File: config.mk
export PLATFORM = asap7
export DESIGN_NAME = grid_player_ctrl
export DESIGN_NICKNAME = d
export VERILOG_FILES = /design/src/rtl/grid_player_ctrl.sv
export SDC_FILE = /design/constraint.sdc
export NUM_CORES = 1
export LEC_CHECK = 0
export BUFFER_PORTS_ARGS = -buffer_cell BUFx2_ASAP7_75t_R
export CAP_MARGIN = 20
export CORE_MARGIN = 1
export CORE_UTILIZATION = 60
export CORNER = BC
export CTS_CLUSTER_DIAMETER = 30
export CTS_CLUSTER_SIZE = 40
export DETAILED_ROUTE_END_ITERATION = 16
export PLACE_DENSITY = 0.95
export SLEW_MARGIN = 20
export SYNTH_ARGS = -nofsm -noshare
export SYNTH_HDL_FRONTEND = slang
export SYNTH_SLANG_ARGS = --single-unit
File: constraint.sdc
# times in ps, capacitances in fF
create_clock -name clk -period 285 [get_ports clk]
set_input_delay 57 -clock clk [delete_from_list [all_inputs] [get_ports clk]]
set_output_delay 57 -clock clk [all_outputs]
set_load 2 [all_outputs]
File: src/rtl/grid_player_ctrl.sv
// Grid-based player controller: steps a player around a bounded playfield on frame
// triggers and runs a timed sword attack. Optional post-attack lockout: ATTACK_COOLDOWN_EN.
module grid_player_ctrl #(
  parameter int X_BITS          = 4,
  parameter int Y_BITS          = 4,
  parameter int X_MIN           = 0,
  parameter int X_MAX           = 15,
  parameter int Y_MIN           = 2,
  parameter int Y_MAX           = 11,
  parameter int RESET_X         = 1,
  parameter int RESET_Y         = 3,
  parameter int ATTACK_FRAMES   = 5,
  parameter int COOLDOWN_FRAMES = 4
) (
  input  logic                     clk,
  input  logic                     reset,
  input  logic                     trigger,
  input  logic [9:0]               input_data,
  output logic [X_BITS+Y_BITS-1:0] player_pos,
  output logic [1:0]               player_direction,
  output logic [1:0]               player_orientation,
  output logic [X_BITS+Y_BITS-1:0] sword_position,
  output logic                     sword_visible,
  output logic [1:0]               sword_orientation,
  output logic [1:0]               state
);

  typedef enum logic [1:0] {
    ST_IDLE     = 2'b00,
    ST_ATTACK   = 2'b01,
    ST_COOLDOWN = 2'b10
  } state_e;

  localparam logic [1:0] DIR_UP    = 2'b00;
  localparam logic [1:0] DIR_RIGHT = 2'b01;
  localparam logic [1:0] DIR_DOWN  = 2'b10;
  localparam logic [1:0] DIR_LEFT  = 2'b11;

  localparam logic [X_BITS-1:0] XMIN_L = X_BITS'(X_MIN);
  localparam logic [X_BITS-1:0] XMAX_L = X_BITS'(X_MAX);
  localparam logic [Y_BITS-1:0] YMIN_L = Y_BITS'(Y_MIN);
  localparam logic [Y_BITS-1:0] YMAX_L = Y_BITS'(Y_MAX);
  localparam logic [X_BITS-1:0] XRST_L = X_BITS'(RESET_X);
  localparam logic [Y_BITS-1:0] YRST_L = Y_BITS'(RESET_Y);
  localparam logic [5:0]        ATK_LAST = 6'(ATTACK_FRAMES - 1);
  localparam logic [5:0]        CD_LAST  = 6'(COOLDOWN_FRAMES - 1);

  state_e            state_q, state_d;
  logic [5:0]        cnt_q, cnt_d;
  logic [X_BITS-1:0] pos_x_q, pos_x_d;
  logic [Y_BITS-1:0] pos_y_q, pos_y_d;
  logic [1:0]        dir_q, dir_d;
  logic [1:0]        orient_q, orient_d;
  logic [X_BITS-1:0] sword_x_q, sword_x_d;
  logic [Y_BITS-1:0] sword_y_q, sword_y_d;
  logic              sword_vis_q, sword_vis_d;
  logic [1:0]        sword_dir_q, sword_dir_d;

  logic              btn_attack;
  logic              has_dir;
  logic [1:0]        pick_dir;
  logic [1:0]        eff_dir;
  logic [X_BITS-1:0] move_x, off_x;
  logic [Y_BITS-1:0] move_y, off_y;
  logic              unused_low_bits;

  assign unused_low_bits = ^input_data[4:0];

  // True when one tile further in direction d is still inside the playfield.
  function automatic logic can_step(input logic [1:0] d,
                                    input logic [X_BITS-1:0] x,
                                    input logic [Y_BITS-1:0] y);
    case (d)
      DIR_UP:    can_step = (y > YMIN_L);
      DIR_RIGHT: can_step = (x < XMAX_L);
      DIR_DOWN:  can_step = (y < YMAX_L);
      default:   can_step = (x > XMIN_L);
    endcase
  endfunction

  // Controller decode; right > left > down > up when several are held.
  always_comb begin
    btn_attack = input_data[9];
    has_dir    = |input_data[8:5];
    pick_dir   = DIR_UP;
    if (input_data[8])      pick_dir = DIR_RIGHT;
    else if (input_data[7]) pick_dir = DIR_LEFT;
    else if (input_data[6]) pick_dir = DIR_DOWN;
    eff_dir = has_dir ? pick_dir : dir_q;
  end

  // Candidate step (bound-clamped) and sword tile (one tile ahead of the player).
  always_comb begin
    move_x = pos_x_q;
    move_y = pos_y_q;
    if (can_step(pick_dir, pos_x_q, pos_y_q)) begin
      case (pick_dir)
        DIR_UP:    move_y = pos_y_q - Y_BITS'(1);
        DIR_RIGHT: move_x = pos_x_q + X_BITS'(1);
        DIR_DOWN:  move_y = pos_y_q + Y_BITS'(1);
        default:   move_x = pos_x_q - X_BITS'(1);
      endcase
    end
    off_x = pos_x_q;
    off_y = pos_y_q;
    case (eff_dir)
      DIR_UP:    off_y = pos_y_q - Y_BITS'(1);
      DIR_RIGHT: off_x = pos_x_q + X_BITS'(1);
      DIR_DOWN:  off_y = pos_y_q + Y_BITS'(1);
      default:   off_x = pos_x_q - X_BITS'(1);
    endcase
  end

  always_comb begin
    state_d     = state_q;
    cnt_d       = cnt_q;
    pos_x_d     = pos_x_q;
    pos_y_d     = pos_y_q;
    dir_d       = dir_q;
    orient_d    = orient_q;
    sword_x_d   = sword_x_q;
    sword_y_d   = sword_y_q;
    sword_vis_d = sword_vis_q;
    sword_dir_d = sword_dir_q;
    if (trigger) begin
      case (state_q)
        ST_IDLE: begin
          if (btn_attack) begin
            dir_d = eff_dir;
            if (eff_dir[0]) orient_d = eff_dir;
            sword_dir_d = eff_dir;
            sword_x_d   = off_x;
            sword_y_d   = off_y;
            // The sword is drawn only if its tile is on the playfield.
            sword_vis_d = can_step(eff_dir, pos_x_q, pos_y_q);
            cnt_d       = 6'd0;
            state_d     = ST_ATTACK;
          end else if (has_dir) begin
            dir_d   = pick_dir;
            if (pick_dir[0]) orient_d = pick_dir;
            pos_x_d = move_x;
            pos_y_d = move_y;
          end
        end
        ST_ATTACK: begin
          if (cnt_q == ATK_LAST) begin
            sword_vis_d = 1'b0;
            cnt_d       = 6'd0;
`ifdef ATTACK_COOLDOWN_EN
            state_d     = ST_COOLDOWN;
`else
            state_d     = ST_IDLE;
`endif
          end else begin
            cnt_d = cnt_q + 6'd1;
          end
        end
        ST_COOLDOWN: begin
          if (has_dir) begin
            dir_d   = pick_dir;
            if (pick_dir[0]) orient_d = pick_dir;
            pos_x_d = move_x;
            pos_y_d = move_y;
          end
          if (cnt_q == CD_LAST) begin
            cnt_d   = 6'd0;
            state_d = ST_IDLE;
          end else begin
            cnt_d = cnt_q + 6'd1;
          end
        end
        default: begin
          cnt_d   = 6'd0;
          state_d = ST_IDLE;
        end
      endcase
    end
  end

  always_ff @(posedge clk or posedge reset) begin
    if (reset) begin
      state_q     <= ST_IDLE;
      cnt_q       <= 6'd0;
      pos_x_q     <= XRST_L;
      pos_y_q     <= YRST_L;
      dir_q       <= DIR_RIGHT;
      orient_q    <= DIR_RIGHT;
      sword_x_q   <= '0;
      sword_y_q   <= '0;
      sword_vis_q <= 1'b0;
      sword_dir_q <= DIR_RIGHT;
    end else begin
      state_q     <= state_d;
      cnt_q       <= cnt_d;
      pos_x_q     <= pos_x_d;
      pos_y_q     <= pos_y_d;
      dir_q       <= dir_d;
      orient_q    <= orient_d;
      sword_x_q   <= sword_x_d;
      sword_y_q   <= sword_y_d;
      sword_vis_q <= sword_vis_d;
      sword_dir_q <= sword_dir_d;
    end
  end

  assign player_pos         = {pos_x_q, pos_y_q};
  assign player_direction   = dir_q;
  assign player_orientation = orient_q;
  assign sword_position     = {sword_x_q, sword_y_q};
  assign sword_visible      = sword_vis_q;
  assign sword_orientation  = sword_dir_q;
  assign state              = state_q;

endmodule

==> results of run 1 <==
-- cells by family after synthesis --
kind of cell    synth area share (%)
flops                          37.91
compound gates                 19.46
other cells                   0.3017
simple gates                   22.52
xor+xnor                       10.06
buf+inv                        9.754
-- flip-flops by register name (all words and copies together) (netlist names) --
signal	cells
cnt_q	6
player_direction	2
player_orientation	1
pos_x_q	4
pos_y_q	4
state	1
sword_orientation	2
sword_visible	1
sword_x_q	4
sword_y_q	4
-- worst max path at each step --
stage | endpoint | cells past startpoint | slack, ps
final | pos_x_q[1]$_DFFE_PP0P_ | 5 | 62
after global routing | pos_x_q[1]$_DFFE_PP0P_ | 5 | 59
after CTS | pos_x_q[1]$_DFFE_PP0P_ | 5 | 65
after detailed placement | pos_x_q[2]$_DFFE_PP0P_ | 6 | 54
after global placement | pos_x_q[2]$_DFFE_PP0P_ | 6 | 56
after floorplan | pos_x_q[2]$_DFFE_PP0P_ | 7 | 85
-- metal layers --
layer	vias to the layer above	wire length (um)
M1	777	-
M2	1140	179
M3	180	268
M4	20	74
M5	0	15
M6	0	0
M7	-	0
-- cell type report --
type                            instances  share of cell area (%)
Sequential cell                        29                   32.84
Tie cell                               31                   4.051
Multi-Input combinational cell        135                   45.08
Timing Repair Buffer                   32                   7.056
Clock buffer                            8                   2.831
Inverter                               29                   3.789
Tap cell                               50                   4.355
-- cell usage after synthesis (all sizes together) --
| cell type | number |
|---|---|
| AND2 | 10 |
| AND3 | 13 |
| AND4 | 7 |
| AO21 | 13 |
| AO211 | 1 |
| AO22 | 1 |
| AO221 | 1 |
| AO32 | 3 |
| AO33 | 1 |
| AOI21 | 3 |
| AOI211 | 1 |
| AOI221 | 3 |
| BUF | 16 |
| DFFASRHQN | 29 |
| INV | 29 |
| NAND2 | 13 |
| NAND3 | 2 |
| NOR2 | 7 |
| NOR3 | 1 |
| OA21 | 8 |
| OA211 | 5 |
| OAI21 | 7 |
| OAI22 | 1 |
| OR2 | 6 |
| OR3 | 5 |
| OR4 | 2 |
| OR5 | 3 |
| TIEHI | 1 |
| TIELO | 1 |
| XNOR2 | 15 |
| XOR2 | 3 |
-- cell usage in the layout (no fill, tap or decap), drive strengths merged, types with 6 or more instances in the layout --
master and n:
INV 29, OA21 8, TIEHI 30, NAND2 13
BUF 40, OAI21 7, OR2 6, DFFASRHQN 29
XNOR2 15, AND2 10, AO21 13, NOR2 7
AND3 13, AND4 7
-- where the power goes --
group	switching [uW]	internal [uW]	leakage [uW]
Clock	52.6	78.4	0.000750
Combinational	218	234	0.0133
Sequential	88.6	252	0.00345
Total	359	564	0.0175
-- worst max-delay path, cell delays in order (launching register included) --
cell and delay (ps):
DFFASRHQNx1 64, OA211x2 42, AO32x1 24, AOI211x1 30, AND3x1 27, XNOR2x2 21
-- through the flow --
stage          hold WS, ps  std cells  instance area [um2]
4_1_cts              39.12        314                33.48
6_report             39.45        314                33.48
5_1_grt              40.47        314                33.48
3_3_place_gp         39.04        306                32.53
2_1_floorplan        37.30        240                30.27
3_5_place_dp         39.04        306                32.53
==> summary.md, run 1 <==
| Metric | Value |
|---|---|
| Final Hold Vio Count | `0` |
| Hold Path Stages | `1` |
| Worst Setup SP | `pos_y_q[2]$_DFFE_PP0P_` |
| Worst skew pair latency | `36 ps` |
| Status | `completed` |
| Max-cap violations | `0` |
| Clk sinks | `29` |
| H-tree Lvls | `2` |
| CTS root buffer | `BUFx2` |
| Arrival @ worst endpoint | `246 ps` |
| CTS tree | `done` |
| Area of the die | `80.14 um2` |
| Synth area leader | `DFFASRHQNx1` |
| Initial Util | `roughly 62%` |
| Slew Viols, Final | `0` |
| HP Class | `flop to flop` |
| Ys Warns | `1` |
| Share of layout cells above drive strength 1 | `between 30 and 40%` |
| Hold path endpoint | `sword_y_q[3]$_DFFE_PP0P_` |
| GRT Overall Usage | `under 10%` |
| Startpoint of the worst hold path | `sword_y_q[3]$_DFFE_PP0P_` |
| Yosys top cell area share | `37.91%` |
| Fin crit share | `78.15%` |
| M4 global-route usage | `approximately 2.9%` |
| GP Congestion | `roughly 0.50` |
| R2r worst-path depth | `5` |
| GRT M3 Usage | `roughly 17%` |
| Die W | `roughly 9.0 um` |
| Post-DR vias/cell | `6.742` |
| Netlist cell types | `35` |
| Register area share after synthesis | `37.91%` |
| Worst Tran Pin Value | `approximately 120 ps` |
| CP Capture Type | `flop` |
| Antenna Diode Count | `0` |
| Row Count | `25` |
| Worst EP required | `308 ps` |
| Fin nets | `276` |
| P&R area growth vs syn | `15.43%` |
| First-pass GRT wire length | `865 um` |
| FF-to-FF End | `pos_x_q[1]$_DFFE_PP0P_` |
| Total Neg Setup Slack | `0 ps` |
| Mean Syn Cell Area | `roughly 0.14 um2` |
| Finish-stage setup viols | `0` |
| Num ports | `38` |
| RSZ-0062 raised after global routing | `false` |
| Drt wl/cell | `1.710 um` |
| Final worst slack | `between 60 and 70 ps` |
| Fmax | `roughly 4500 MHz` |
| Footprint of the multi-input gates | `around 15 um2` |
| Buffer depth of the longest clock path | `2` |
| Inserted Clock Buffers | `5` |
| Relative slew slack | `62.56%` |
| GRT busiest layer | `M2` |
| PortBufs | `30` |
| FF-to-FF setup slack | `62 ps` |
| CP Max Fanout | `8` |
| Die H | `approximately 9 um` |
| DRT Pass-1 Iters | `2` |
| Vias in the first global route | `1871` |
| WS Path Type | `flop to flop` |
| Largest net degree at the start of global routing | `20` |
| Post-synthesis instance total | `roughly 210` |
| Vias | `between 2000 and 2500` |
| #FFs+latches synth | `29` |
| CP startpoint kind | `flop` |
| Post-Syn Area | `between 20 and 30 um2` |
| Post-Route WL | `537 um` |
| Ranking of synthesized cells by area | `DFFASRHQNx1 (38%), XNOR2x2 (7.2%), INVx1 (4.4%)` |
| Total gr overflow | `0` |
| DP Wirelength | `between 300 and 400 um` |
| Number of antenna-violating nets in the routed design | `0` |
| Worst vdd ir | `~4.8 mV` |
| Postcts setup bufs | `0` |
| Core Util, Final | `between 70% and 80%` |
| Routing usage on M2 | `19.88%` |
| PostCTS Resize Cnt | `0` |
| DR iter-0 viols | `22` |
| Drt drc | `0` |
| Cell area power density | `~28000 nW/um2` |
| Clock transition at the registers of the reported paths | `20 ps` |
| Fillers | `roughly 240` |
| Hold_buf cts | `0` |
| Lkg Pwr | `about 0.017 uW` |
| Placeable core region | `approximately 47 um2` |
| Tot Pwr | `a little over 900 uW` |
| Critical R2R Launch | `pos_y_q[2]$_DFFE_PP0P_` |
| Clk_skew | `about 2.5 ps` |
| Register area | `10.99 um2` |
| Min Tclk post-route | `approximately 220 ps` |
| Worst slack at placement | `roughly 54 ps` |
(Power assumes the default switching activity.)
==> run 2, diff against run 1 <==
CORE_UTILIZATION = 57   (was 60)
PLACE_DENSITY = 0.92   (was 0.95)
clock period = 210 ps   (was 285 ps; I/O delays follow)
==> summary.md, run 2 (synthesis results as in run 1) <==
| Metric | Value |
|---|---|
| Slowest CP cell | `DFFASRHQNx1` |
| R2r worst-path depth | `5` |
| DRT Pass-1 Iters | `4` |
| Final worst slack | `8.469 ps` |
| Status | `completed` |
| Max-cap violations | `0` |
| Num ports | `38` |
| RSZ-0062 raised after global routing | `false` |
| Fin nets | `292` |
| Post-Route WL | `549 um` |
| Inserted Clock Buffers | `5` |
| Critical R2R Launch | `pos_x_q[1]$_DFFE_PP0P_` |
| Row Count | `26` |
| Fillers | `roughly 240` |
| Clock transition at the registers of the reported paths | `22 ps` |
| Final hold slack | `22.84 ps` |
| GRT Overall Usage | `between 8 and 9%` |
| Max reg flops | `6` |
| WS Path Type | `flop to flop` |
| DP Wirelength | `430 um` |
| CP delay by family, top | `flip-flops` |
| Vias | `2137` |
| Worst path buffer plus inverter count | `0` |
| P&R area growth vs syn | `20.31%` |
| Largest register by flop count | `cnt_q` |
| CP startpoint kind | `flop` |
| Largest net degree at the start of global routing | `18` |
| Slowest stage delay, CP | `a little under 60 ps` |
| Placed Area | `33.99 um2` |
| Fmax | `4962 MHz` |
| Arrival @ worst endpoint | `226 ps` |
| Hold_buf cts | `0` |
| Fin crit share | `about 96%` |
| Slew Viols, Final | `0` |
| Worst vdd ir | `slightly above 6 mV` |
| Total gr overflow | `0` |
| GP Congestion | `between 0.5 and 0.6` |
| HP Class | `primary input to asynchronous set/reset pin` |
| Commonest non-fill, non-tap cell in the layout | `BUFx2` |
| Worst Tran Pin Value | `98.94 ps` |
| Worst slack at placement | `just under 10 ps` |
| Finish-stage setup viols | `0` |
| Placeable core region | `slightly below 50 um2` |
| PostCTS Resize Cnt | `0` |
| Clk sinks | `29` |
| Die H | `9.132 um` |
| Core Util, Final | `between 70% and 80%` |
| Share of layout cells above drive strength 1 | `a little under two fifths` |
| Most used cell, CP | `AND3x1` |
| Drt drc | `0` |
| PortBufs | `30` |
| Area of the die | `roughly 83 um2` |
| Vias in the first global route | `1961` |
| Cell area after layout | `between 30 and 40 um2` |
| Most frequent cells in the layout | `BUFx2 (36), TIEHIx1 (30), INVx1 (29), DFFASRHQNx1 (29), BUFx3 (18)` |
| First-pass GRT wire length | `roughly 900 um` |
| Worst skew pair latency | `roughly 37 ps` |
| Cell area power density | `approximately 37000 nW/um2` |
| Post-DR vias/cell | `between 6 and 7` |
| H-tree Lvls | `2` |
| Initial Util | `between 50% and 60%` |
| Die W | `9.132 um` |
| CTS root buffer | `BUFx2` |
| Worst EP required | `about 230 ps` |
| Total Neg Setup Slack | `0 ps` |
| Final Hold Vio Count | `0` |
| CP Max Fanout | `8` |
| Buffer depth of the longest clock path | `2` |
| DR iter-0 viols | `27` |
| FF-to-FF End | `pos_y_q[3]$_DFFE_PP0P_` |
| FF-to-FF setup slack | `roughly 8.5 ps` |
| Antenna Diode Count | `0` |
| Relative slew slack | `69.08%` |
| Min Tclk post-route | `just over 200 ps` |
| Crit path cell chain | `AND3x1, AO32x1, AOI211x1, AND3x1, XNOR2x2` |
| Number of antenna-violating nets in the routed design | `0` |
| CP Capture Type | `flop` |
| Drt wl/cell | `between 1.5 and 2 um` |
| Postcts setup bufs | `0` |
| Clk_skew | `between 3 and 4 ps` |
| CTS tree | `done` |
| Lkg Pwr | `around 0.019 uW` |
## run 2: how the worst max path moves through the flow
stage	start	endpoint	slack (ps)	depth (start not counted)
final	pos_x_q[1]$_DFFE_PP0P_	pos_y_q[3]$_DFFE_PP0P_	8	5
after global routing	pos_x_q[1]$_DFFE_PP0P_	pos_y_q[3]$_DFFE_PP0P_	5	5
after CTS	pos_x_q[1]$_DFFE_PP0P_	pos_y_q[3]$_DFFE_PP0P_	11	5
after detailed placement	input_data[8]	pos_x_q[2]$_DFFE_PP0P_	10	6
after global placement	input_data[8]	pos_y_q[1]$_DFFE_PP1P_	10	6
after floorplan	pos_y_q[3]$_DFFE_PP0P_	pos_y_q[3]$_DFFE_PP0P_	12	5
## run 2: through the flow
step | cells | total power (uW)
CTS | 332 | 1301
detailed placement | 324 | 1127
global route | 332 | 1340
floorplan | 240 | 976.7
global placement | 324 | 1114
finish | 332 | 1301
## run 2: per-layer routing
metal  wire [um]  track usage, %
M5            17           2.653
M2           187           17.75
M7             0               0
M6             0               0
M3           292           17.07
M4            50           2.730
## run 2: layout make-up
class / instances / area, um2 / share of cell area [%]
clock buffers: 8 / 0.9040 / 2.591
inverters: 29 / 1.268 / 3.636
multi-input cells: 135 / 15.09 / 43.25
flip-flops and latches: 29 / 10.99 / 31.51
well taps: 52 / 1.516 / 4.346
tie cells: 31 / 1.356 / 3.886
repair buffers: 48 / 3.762 / 10.78
## run 2: where the power goes
| part | total [uW] | internal [uW] | switching (uW) |
|---|---|---|---|
| clock network | 176 | 102 | 74.4 |
| logic | 692 | 356 | 335 |
| registers | 433 | 342 | 91.3 |
| total | 1300 | 800 | 501 |
==> run 3, diff against run 2 <==
CORE_UTILIZATION = 40   (was 57)
PLACE_DENSITY = 0.72   (was 0.92)
SETUP_SLACK_MARGIN = 50.0   (was unset)
==> summary.md, run 3 (synthesis results as in run 1) <==
| Metric | Value |
|---|---|
| DP Wirelength | `between 400 and 500 um` |
| Non-Filler Instances | `390` |
| Area of the die | `110.5 um2` |
| First-pass GRT wire length | `between 1000 and 1500 um` |
| Slowest CP cell | `DFFASRHQNx1` |
| GP Congestion | `0.5240` |
| Die H | `around 11 um` |
| Relative slew slack | `65.44%` |
| Buffer depth of the longest clock path | `2` |
| Min Tclk post-route | `190.3 ps` |
| Finish-stage setup viols | `0` |
| Row Count | `31` |
| Footprint of the multi-input gates | `between 15 and 20 um2` |
| CTS tree | `done` |
| Largest net degree at the start of global routing | `16` |
| Status | `completed` |
| Critical R2R Launch | `pos_x_q[0]$_DFFE_PP1P_` |
| Max reg flops | `6` |
| Drt wl/cell | `roughly 1.7 um` |
| Lkg Pwr | `between 0.02 and 0.025 uW` |
| CP Capture Type | `flop` |
| Slew Viols, Final | `0` |
| Routed M3 length | `roughly 340 um` |
| PortBufs | `30` |
| Tot Pwr | `around 1600 uW` |
| Clock transition at the registers of the reported paths | `between 20 and 25 ps` |
| Number of antenna-violating nets in the routed design | `0` |
| CP startpoint kind | `flop` |
| Fillers | `about 330` |
| DRT Pass-1 Iters | `4` |
| P&R area growth vs syn | `42.23%` |
| Vias in the first global route | `roughly 2200` |
| Post-Route WL | `662 um` |
| H-tree Lvls | `2` |
| CP Max Fanout | `8` |
| Antenna Diode Count | `0` |
| Fmax | `~5300 MHz` |
| Clk_skew | `~3.4 ps` |
| Worst vdd ir | `about 7.3 mV` |
| Slowest stage delay, CP | `a little under 50 ps` |
| Total gr overflow | `0` |
| Drt drc | `0` |
| Die W | `10.51 um` |
| GRT Overall Usage | `roughly 7.2%` |
| Vias | `about 2400` |
| Total Neg Setup Slack | `0 ps` |
| Num ports | `38` |
| Register area | `approximately 11 um2` |
| Most used cell, CP | `AND3x1` |
| RSZ-0062 raised after global routing | `true` |
| Fin nets | `340` |
| Worst skew pair latency | `approximately 38 ps` |
| Clk sinks | `29` |
| Worst Tran Pin Value | `110.6 ps` |
| DR iter-0 viols | `31` |
| Initial Util | `between 40% and 50%` |
| Dpl cells | `between 300 and 400` |
| Fin crit share | `90.62%` |
| M2 wire length | `between 200 and 250 um` |
| HP Class | `primary input to asynchronous set/reset pin` |
| Largest register by flop count | `cnt_q` |
| Worst Setup SP | `pos_x_q[0]$_DFFE_PP1P_` |
| Post-DR vias/cell | `roughly 6.2` |
| Arrival @ worst endpoint | `214 ps` |
| Worst EP required | `approximately 230 ps` |
| Cell area power density | `between 30000 and 40000 nW/um2` |
| Inserted Clock Buffers | `5` |
| Hold_buf cts | `0` |
| Share of layout cells above drive strength 1 | `51.52%` |
| Max-cap violations | `0` |
| WS Path Type | `flop to flop` |
| R2r worst-path depth | `7` |
| Crit path cell chain | `BUFx3, AND3x1, AO32x1, AOI211x1, BUFx6f, AND3x1, XNOR2x2` |
| M4 WL post-DR | `75 um` |
| Commonest non-fill, non-tap cell in the layout | `BUFx3` |
| Placeable core region | `between 70 and 80 um2` |
| Most frequent cells in the layout | `BUFx3 (59), TIEHIx1 (30), DFFASRHQNx1 (29), BUFx2 (25), INVx1 (19)` |
| Final Hold Vio Count | `0` |
| CTS root buffer | `BUFx2` |
-- run 3: changes by cell type in the layout (fill, tap and decap cells not counted), moves of 3 or more --
cell	before	now
INVx1	29	19
NOR2x2	1	4
BUFx3	18	59
INVx3	0	5
BUFx6f	0	15
BUFx2	36	25
INVx2	0	4
NOR2x1	6	3
-- run 3: area by class of cell --
cell class                 instances  share of cell area, %
multi-input combinational        136                  38.07
sequential                        29                  26.65
inverter                          29                  3.676
clock buffer                       8                  2.298
timing repair buffer              95                  21.63
tap                               62                  4.383
tie                               31                  3.287
-- run 3: routing by layer --
layer	share of wire [%]	global-route usage (%)	vias to the layer above
M5	3.3	2.218	0
M3	52	14.70	202
M2	33	16.15	1296
M6	0	0	0
M1	-	-	907
M7	0	0	-
M4	11	1.984	31
-- run 3: worst paths after layout --
check	end	slack (ps)
worst max-delay path	pos_x_q[1]$_DFFE_PP0P_	20
worst min-delay path	sword_orientation[1]$_DFFE_PP0P_	24
worst max register to register	pos_x_q[1]$_DFFE_PP0P_	20
worst min register to register	sword_y_q[3]$_DFFE_PP0P_	40
max in group asynchronous	pos_x_q[1]$_DFFE_PP0P_	126
min in group clk	player_direction[0]$_DFFE_PP1P_	31
-- run 3: metrics by stage --
stage / worst slack, ps / instance area [um2] / util [%] / hold WS, ps
floorplan: 13.60 / 30.78 / - / 37.30
global placement: 7.874 / 34.53 / 48.65 / 38.92
detailed placement: 8.065 / 34.53 / 48.65 / 39.32
CTS: 22.33 / 40.07 / 56.46 / 26.01
global route: 14.37 / 41.25 / 58.13 / 26.54
finish: 19.70 / 41.25 / 58.13 / 24.38
-- run 3: repair_timing --
| item | CTS | global route |
|---|---|---|
| pin swaps | 20 | 7 |
| gates resized for setup | 35 | 17 |
| endpoints found under the setup margin | 30 | 34 |
| gates cloned | 1 | 1 |
| setup buffers | 40 | 6 |
-- run 3: worst max-delay path: cells and delay by family (launching register included) --
family,cells,cell delay (ps)
AOI/OAI and AO/OA,2,37
xor gates and xnor gates,1,21
buffers and inverters,2,36
DFF,1,49
and+or+nand+nor,2,32
-- run 3: where the power goes --
part	switching (uW)	internal, uW
clock	75.9	106
sequential	83.5	342
combinational	429	587
total	588	1040
